--- config.mk ---
export PLATFORM = ihp-sg13g2
export DESIGN_NAME = spec_pipe_buffer
export DESIGN_NICKNAME = d
export VERILOG_FILES = /design/src/rtl/spec_pipe_buffer.sv
export SDC_FILE = /design/constraint.sdc
export NUM_CORES = 1
export LEC_CHECK = 0
export BUFFER_PORTS_ARGS = -buffer_cell sg13g2_buf_4
export CAP_MARGIN = 25
export CORE_MARGIN = 20
export CORE_UTILIZATION = 53
export DETAILED_ROUTE_END_ITERATION = 6
export HOLD_SLACK_MARGIN = 0.1
export PLACE_DENSITY = 0.82
export SLEW_MARGIN = 20
export SYNTH_ARGS = -nofsm -noshare
export SYNTH_HDL_FRONTEND = slang
export SYNTH_SLANG_ARGS = --single-unit
export TNS_END_PERCENT = 10
--- constraint.sdc ---
create_clock -name CLK -period 1.7 [get_ports CLK]
set_clock_uncertainty 0.2 [all_clocks]
set_input_delay 0 -clock CLK [delete_from_list [all_inputs] [get_ports CLK]]
set_output_delay 0 -clock CLK [all_outputs]
set_load 0.01 [all_outputs]
--- src/rtl/spec_pipe_buffer.sv ---
// Elastic inter-stage buffer with speculative-entry tagging.
// Circular store of DEPTH {data, spec} entries with valid/ready on both sides.
// Speculative entries are squashed on a branch miss, and their tags are
// cleared when the branch resolves. A flush drops everything.
module spec_pipe_buffer #(
    parameter int unsigned DATA_W = 64,
    parameter int unsigned DEPTH  = 4,
    parameter int unsigned CNT_W  = $clog2(DEPTH) + 1
) (
    input  logic              CLK,
    input  logic              nrst,
    input  logic              in_valid,
    output logic              in_ready,
    input  logic [DATA_W-1:0] in_data,
    input  logic              in_spec,
    output logic              out_valid,
    input  logic              out_ready,
    output logic [DATA_W-1:0] out_data,
    output logic              out_spec,
    input  logic              branch_miss,
    input  logic              branch_resolved,
    input  logic              flush,
    output logic [CNT_W-1:0]  count
);

    localparam int unsigned PW = $clog2(DEPTH);

    logic [DATA_W-1:0] mem_data [DEPTH];
    logic [DEPTH-1:0]  mem_spec;
    logic [PW-1:0]     rptr;
    logic [PW-1:0]     wptr;

    logic [PW-1:0]     rptr_n;
    logic [PW-1:0]     wptr_n;
    logic [CNT_W-1:0]  count_n;
    logic [DEPTH-1:0]  spec_n;
    logic              push;
    logic              pop;
    logic              found;
    logic [CNT_W-1:0]  koff;

    // Handshake and head presentation; head is read straight from storage so
    // there is no bypass from in_* to out_*.
    always_comb begin
        in_ready  = (count != CNT_W'(DEPTH)) && !branch_miss && !flush;
        out_data  = mem_data[rptr];
        out_spec  = mem_spec[rptr];
        out_valid = (count != '0) && !flush && !(branch_miss && mem_spec[rptr]);
        push      = in_valid && in_ready;
        pop       = out_valid && out_ready;
    end

    // Next-state: pointer/count updates, spec tag maintenance and squash.
    always_comb begin
        rptr_n  = rptr;
        wptr_n  = wptr;
        count_n = count;
        spec_n  = mem_spec;
        found   = 1'b0;
        koff    = '0;

        // Oldest speculative entry, as an offset from the head.
        for (int unsigned i = 0; i < DEPTH; i++) begin
            if (!found && (CNT_W'(i) < count) && mem_spec[rptr + PW'(i)]) begin
                found = 1'b1;
                koff  = CNT_W'(i);
            end
        end

        if (flush) begin
            rptr_n  = '0;
            wptr_n  = '0;
            count_n = '0;
        end else if (branch_miss) begin
            // Pushes are blocked here; a pop can only take a non-spec head.
            if (pop) begin
                rptr_n = rptr + PW'(1);
            end
            if (found) begin
                wptr_n  = rptr + PW'(koff);
                count_n = koff - CNT_W'(pop);
            end else begin
                count_n = count - CNT_W'(pop);
            end
        end else begin
            if (branch_resolved) begin
                spec_n = '0;
            end
            if (pop) begin
                rptr_n = rptr + PW'(1);
            end
            if (push) begin
                wptr_n       = wptr + PW'(1);
                spec_n[wptr] = in_spec && !branch_resolved;
            end
            count_n = count + CNT_W'(push) - CNT_W'(pop);
        end
    end

    // State register and payload storage.
    always_ff @(posedge CLK or negedge nrst) begin
        if (!nrst) begin
            rptr     <= '0;
            wptr     <= '0;
            count    <= '0;
            mem_spec <= '0;
            for (int unsigned i = 0; i < DEPTH; i++) begin
                mem_data[i] <= '0;
            end
        end else begin
            rptr     <= rptr_n;
            wptr     <= wptr_n;
            count    <= count_n;
            mem_spec <= spec_n;
            if (push) begin
                mem_data[wptr] <= in_data;
            end
        end
    end

endmodule

==> metrics.md, run 1 <==
| Metric | Value |
|---|---|
| Status | `finished, final reports clean` |
| Post-DP HPWL | `29,700 um` |
| Routed length per placed instance | `about 37 um` |
| Worst path bufs/invs | `2` |
| RR Endpoint | `wptr[0]` |
| DRT Pass-1 Iters | `4` |
| Reg2Reg Setup Slack | `80 ps` |
| Clock Path Buffers | `3` |
| Clk sinks | `between 200 and 300` |
| Worst Tran Pin Value | `299 ps` |
| H-tree depth | `3` |
| Antenna violations before repair | `0` |
| CTS clk-pin slew, worst paths | `30 ps` |
| Post-synth top area cell | `dfrbpq_1` |
| Diode count | `0` |
| Worst-Skew Late Latency | `310 ps` |
| Std cell rows | `53` |
| Fill cell total of the finished layout | `roughly 1,500` |
| Post-synthesis net count | `about 850` |
| Final instance area | `29,200 sq um` |
| WP data required | `1680 ps` |
| Min cycle time layout | `1620 ps` |
| Tap Count | `0` |
| Sequential Area | `13,100 sq um` |
| Remaining DRCs | `0` |
| CP cell instances | `buf_4, inv_1, a221oi_1, or4_1, and4_1, nand2_1, a22oi_1` |
| Post-DRT Antenna Nets | `0` |
| Crit path DAT | `roughly 1600 ps` |
| Mapped Area | `roughly 22,000 sq um` |
| CP startpoint kind | `register` |
| Die Y-Extent | `245 um` |
| Cells after synthesis | `775` |
| Power Total | `around 19 mW` |
| MaxCap Viol Count | `0` |
| VDD IR max | `8.93 mV` |
| Hold EP | `mem_data[184]` |
| Static leakage | `1060 nW` |
| Total CTS buffers | `43` |
| Vias/cell | `6.72` |
| Clock root buffer | `buf_8` |
| Delay-heaviest family, CP | `simple AND/OR/NAND/NOR gates` |
| GRT Residual Overflow | `0` |
| 1st-iter DRT viols | `330` |
| Core Util, Final | `0.710` |
| Sequential area share after synthesis | `0.585` |
| DR vias | `7,907` |
| Max Fclk | `a little over 600 MHz` |
| Layout overhead on the synthesized area | `30.4%` |
| Final period util | `0.952` |
| Setup CP Type | `register to register` |
| Dpl cell area | `24,700 sq um` |
| Footprint of the multi-input gates | `8350 sq um` |
| GRT Util Overall | `0.0940` |
| Synth Register Bits | `about 270` |
| Reg-to-Reg Start | `rptr[0]` |
| RSZ-0062 raised after global routing | `yes` |
| RePlAce Congestion | `between 0.5 and 0.6` |
| Total die area | `60,200 sq um` |
| Number of global-route vias before repair | `8,855` |
| Max-slew violations | `0` |
| CTS tree | `done` |
| Critical path's largest stage delay | `300 ps` |
| Max_slew headroom | `0.881` |
| Fin nets | `1,243` |
| Hold WS | `114 ps` |
| Post-synth top flop | `dfrbpq_1` |
| Share of the synthesized area in the top cell type | `0.585` |
| Die width | `245 um` |
| Most frequent cell after synthesis | `dfrbpq_1` |
| CP max stage cell | `a221oi_1` |
| Post-synthesis cell type count | `34` |
| Final hold vios | `0` |
| I/O pins | `~140` |
| Final setup violation count | `0` |
| # port buffers | `141` |
| Critical Path Fanout Max | `7` |
| Core Region | `41,100 sq um` |
| Hold/Removal Path Class | `register to register` |
| Initial Util | `0.545` |
| Max-fanout violation count | `0` |
| Post-place setup slack | `5.15 ps` |
| Drt total wl | `43,200 um` |
| Path depth of the worst reg2reg path | `7` |
| Min-delay src | `mem_data[184]` |
| Hold path cells | `1` |
| Pwr Density | `~650 nW/um^2` |
| Largest net degree at the start of global routing | `9` |
| Most frequent cells after synthesis | `267 x dfrbpq_1, 262 x mux2_1, 67 x mux4_1` |
| Final WS setup | `81.5 ps` |
| Synth area leaders | `dfrbpq_1 58%, mux2_1 21%, mux4_1 11%` |
| Share of layout cells above drive strength 1 | `0.214` |
| Worst setup EP type | `register` |
| Synthesized area per cell | `28.9 sq um` |
| Global-route wire length before repair | `67,000 um` |
| Yosys synthesis warning count | `1` |
[layout by cell type (no fill, tap or decap), drive strengths merged, types with 8 or more instances in the layout]
master and instances:
dfrbpq 267, dlygate4sd3 139, o21ai 16, nand2 8, mux2 262, nor3 8
inv 11, buf 325, nand3 9, a21oi 8, nor2 12, mux4 67
[final cells by class]
class	count	area share
Clock buffer	50	0.0711
Timing Repair Buffer	414	0.192
Sequential cell	267	0.449
Multi-Input combinational cell	434	0.287
Inverter	11	0.00212
[metrics by stage]
stage / instances / TNS, ps
floorplan: 775 / 0
global placement: 985 / 0
detailed placement: 986 / 0
CTS: 1175 / 0
global route: 1176 / -20.0
finish: 1176 / 0
[cell families (layout without fill, tap and decap cells)]
kind of cell,after synthesis,in the layout,share of synthesized area
simple gates,71,71,0.0311
buf+inv,74,475,0.0417
compound gates,32,32,0.0143
xor+xnor,2,2,0.00130
flops,267,267,0.585
mux,329,329,0.327
[how the worst max path moves through the flow]
stage	end	depth (start not counted)	slack, ps	startpoint
final	wptr[0]	7	80	rptr[0]
after global routing	wptr[0]	7	-20	rptr[0]
after CTS	out_data[41]	6	10	rptr[0]
after detailed placement	count[1]	8	5	rptr[0]
after global placement	count[1]	8	20	rptr[0]
after floorplan	count[1]	8	130	mem_spec[3]
[layer usage]
layer   global-route usage  share of wire  up-vias  wire length (um)
Metal4                   0          0.011        2               464
Metal1                   -              -     3969                 -
Metal2               0.241           0.55     3851             23800
Metal3               0.145           0.44       85             18900
Metal5                   0       0.000023        -                 1
[state kept, by name, summed over array words and instances (netlist names)]
signal and count:
wptr 2, rptr 2, count 3, mem_spec 4
mem_data 256
[where the power goes]
part	total [mW]	internal (mW)	switching [mW]
Clock	5.78	3.88	1.90
Sequential	10.6	10.1	0.456
Combinational	2.46	1.65	0.811
[what timing repair did]
item                                    in CTS  in global routing
setup buffers                                0                  1
hold buffers                               139                  0
pin swaps                                    1                  1
endpoints found under the setup margin      71                139
gates cloned                                 0                  0
hold endpoints to repair                   333                  0
gates resized for setup                     18                  9
No activity file was read; power rests on OpenSTA's default activity.
==> run 2: changes to the inputs <==
--- a/config.mk
+++ b/config.mk
@@ -7,11 +7,13 @@
 export LEC_CHECK = 0
 export BUFFER_PORTS_ARGS = -buffer_cell sg13g2_buf_4
 export CAP_MARGIN = 25
+export CELL_PAD_IN_SITES_DETAIL_PLACEMENT = 0
+export CELL_PAD_IN_SITES_GLOBAL_PLACEMENT = 1
 export CORE_MARGIN = 20
-export CORE_UTILIZATION = 53
+export CORE_UTILIZATION = 51
 export DETAILED_ROUTE_END_ITERATION = 6
 export HOLD_SLACK_MARGIN = 0.1
-export PLACE_DENSITY = 0.82
+export PLACE_DENSITY = 0.88
 export SLEW_MARGIN = 20
 export SYNTH_ARGS = -nofsm -noshare
 export SYNTH_HDL_FRONTEND = slang
==> run 2 against run 1 <==
  * Worst setup slack worse by 11 ps
  * Hold slack got worse by 3.5 ps
  * Largest power group unchanged
  * Clock-buffer cell count unchanged
  * Register-to-register slack hardly changed
  * Flip-flop and latch count unchanged
  * Cell area hardly changed
  * Fmax down 0.69%
  * Largest cell class unchanged
  * Die area rose by 3.3%
  * Non-clock buffer count grew 8
  * Routed wire length shrank 1.5%
  * Sequential power about the same
  * Combinational power about the same
==> metrics.md, run 2 (synthesis results as in run 1) <==
| Metric | Value |
|---|---|
| Total CTS buffers | `43` |
| Sequential Area | `13,100 sq um` |
| Diode count | `0` |
| Power Total | `between 15 and 20 mW` |
| Max reg flops | `~260` |
| Remaining DRCs | `0` |
| Max_slew headroom | `0.881` |
| Leading cell type in the layout, fill and taps excluded | `dfrbpq_1` |
| H-tree depth | `3` |
| Worst-Skew Late Latency | `300 ps` |
| Post-DRT Antenna Nets | `0` |
| Hold WS | `111 ps` |
| Largest net degree at the start of global routing | `9` |
| CTS tree | `done` |
| Status | `finished, final reports clean` |
| Max-slew violations | `0` |
| CTS clk-pin slew, worst paths | `30 ps` |
| Setup CP Type | `input pin to register` |
| Sequential share of power | `0.563` |
| Hold/Removal Path Class | `register to register` |
| Static leakage | `roughly 1100 nW` |
| Psw | `3.13 mW` |
| Std cell rows | `54` |
| Setup TNS | `0 ps` |
| Max-fanout violation count | `0` |
| Vias/cell | `between 6 and 7` |
| Min-delay src | `mem_spec[3]` |
| Clock root buffer | `buf_8` |
| Pint | `between 15 and 20 mW` |
| Layout overhead on the synthesized area | `30.4%` |
| Final hold vios | `0` |
| Routed length per placed instance | `35.9 um` |
| Clock Path Buffers | `3` |
| Max Fclk | `614 MHz` |
| Reg-to-Reg Start | `count[2]` |
| MaxCap Viol Count | `0` |
| Total die area | `62,200 sq um` |
| Post-DP HPWL | `29,500 um` |
| RSZ-0062 raised after global routing | `yes` |
| CP startpoint kind | `input pin` |
| Number of global-route vias before repair | `around 8,900` |
| Final setup violation count | `0` |
| Commonest cells after routing, fill and taps aside | `266 x dfrbpq_1, 262 x mux2_1, 157 x buf_4, 141 x dlygate4sd3_1, 89 x buf_1` |
| WP data required | `about 1700 ps` |
| GRT Residual Overflow | `0` |
| GRT Util Overall | `0.0904` |
| Die width | `249 um` |
| 1st-iter DRT viols | `roughly 330` |
| DR vias | `7,877` |
| Worst Tran Pin Value | `between 200 and 300 ps` |
| Clk sinks | `267` |
| Tap Count | `0` |
| Comb pwr share | `0.130` |
| Critical Path Fanout Max | `8` |
| Antenna violations before repair | `0` |
| Drt total wl | `42,500 um` |
| Most flops, register | `mem_data` |
| Critical path startpoint | `branch_miss` |
| Crit path DAT | `1610 ps` |
| Fin nets | `1,251` |
| Final period util | `0.959` |
| # port buffers | `141` |
| DRT Pass-1 Iters | `4` |
| Die Y-Extent | `249 um` |
| Largest regs | `mem_data: 256 flops, mem_spec: 4 flops, count: 3 flops` |
| Pwr Density | `roughly 640 nW/um^2` |
| Min cycle time layout | `1630 ps` |
| Share of layout cells above drive strength 1 | `0.210` |
| RePlAce Congestion | `between 0.5 and 0.6` |
| Sw Ratio | `0.167` |
| Clock share of power | `0.307` |
| Global-route wire length before repair | `65,700 um` |
| Core Region | `42,600 sq um` |
| Worst setup EP type | `register` |
| Fill cell total of the finished layout | `approximately 1,700` |
| VDD IR max | `13.9 mV` |
| Footprint of the multi-input gates | `8350 sq um` |
| I/O pins | `142` |
| Initial Util | `0.525` |
run 2: layout make-up:
| class | count | area share |
|---|---|---|
| multi-input combinational | 434 | 0.286 |
| inverter | 11 | 0.00212 |
| timing repair buffer | 422 | 0.192 |
| clock buffer | 50 | 0.0711 |
| sequential | 267 | 0.449 |
run 2: stage by stage:
stage	utilization	instance area, sq um	setup WS, ps	instances
floorplan	-	22400	128	775
global placement	0.579	24700	62.1	993
detailed placement	0.579	24700	29.0	993
CTS	0.683	29100	5.11	1183
global route	0.684	29200	-23.6	1184
finish	0.684	29200	70.4	1184
run 2: final timing paths:
path,depth (start not counted),slack [ps],end
min,2,110,mem_spec[3]
max reg2reg,5,80,mem_data[240]
max,8,70,mem_data[240]
min reg2reg,2,110,mem_spec[3]
max in group asynchronous,5,500,mem_spec[2]
min in group asynchronous,3,200,mem_data[45]
run 2: metal layers:
metal,wire (um),track usage,vias to the layer above
Metal5,0,0,-
Metal4,345,0.000494,0
Metal3,19200,0.144,69
Metal2,23000,0.225,3806
Metal1,-,-,4002
run 2: power by group through the flow:
stage	Clock [mW]	Sequential (mW)	Combinational [mW]
2_1_floorplan	0	10.5	1.29
3_3_place_gp	0	10.6	2.19
3_5_place_dp	0	10.6	2.23
4_1_cts	5.79	10.6	2.46
5_1_grt	6.03	10.7	2.63
6_report	5.76	10.6	2.45
run 2: what timing repair did:
action | 4_1_cts | 5_1_grt
resized for setup | 24 | 6
setup buffers | 0 | 0
hold endpoints to repair | 329 | 1
endpoints found under the setup margin | 54 | 64
hold buffers | 140 | 1
pin swaps | 0 | 1
run 2: worst max-delay path, stage by stage:
cell	delay, ps
dlygate4sd3_1	360
buf_4	100
or2_1	110
a21o_2	160
nor4_2	150
buf_8	140
dlygate4sd3_1	410
mux2_1	170
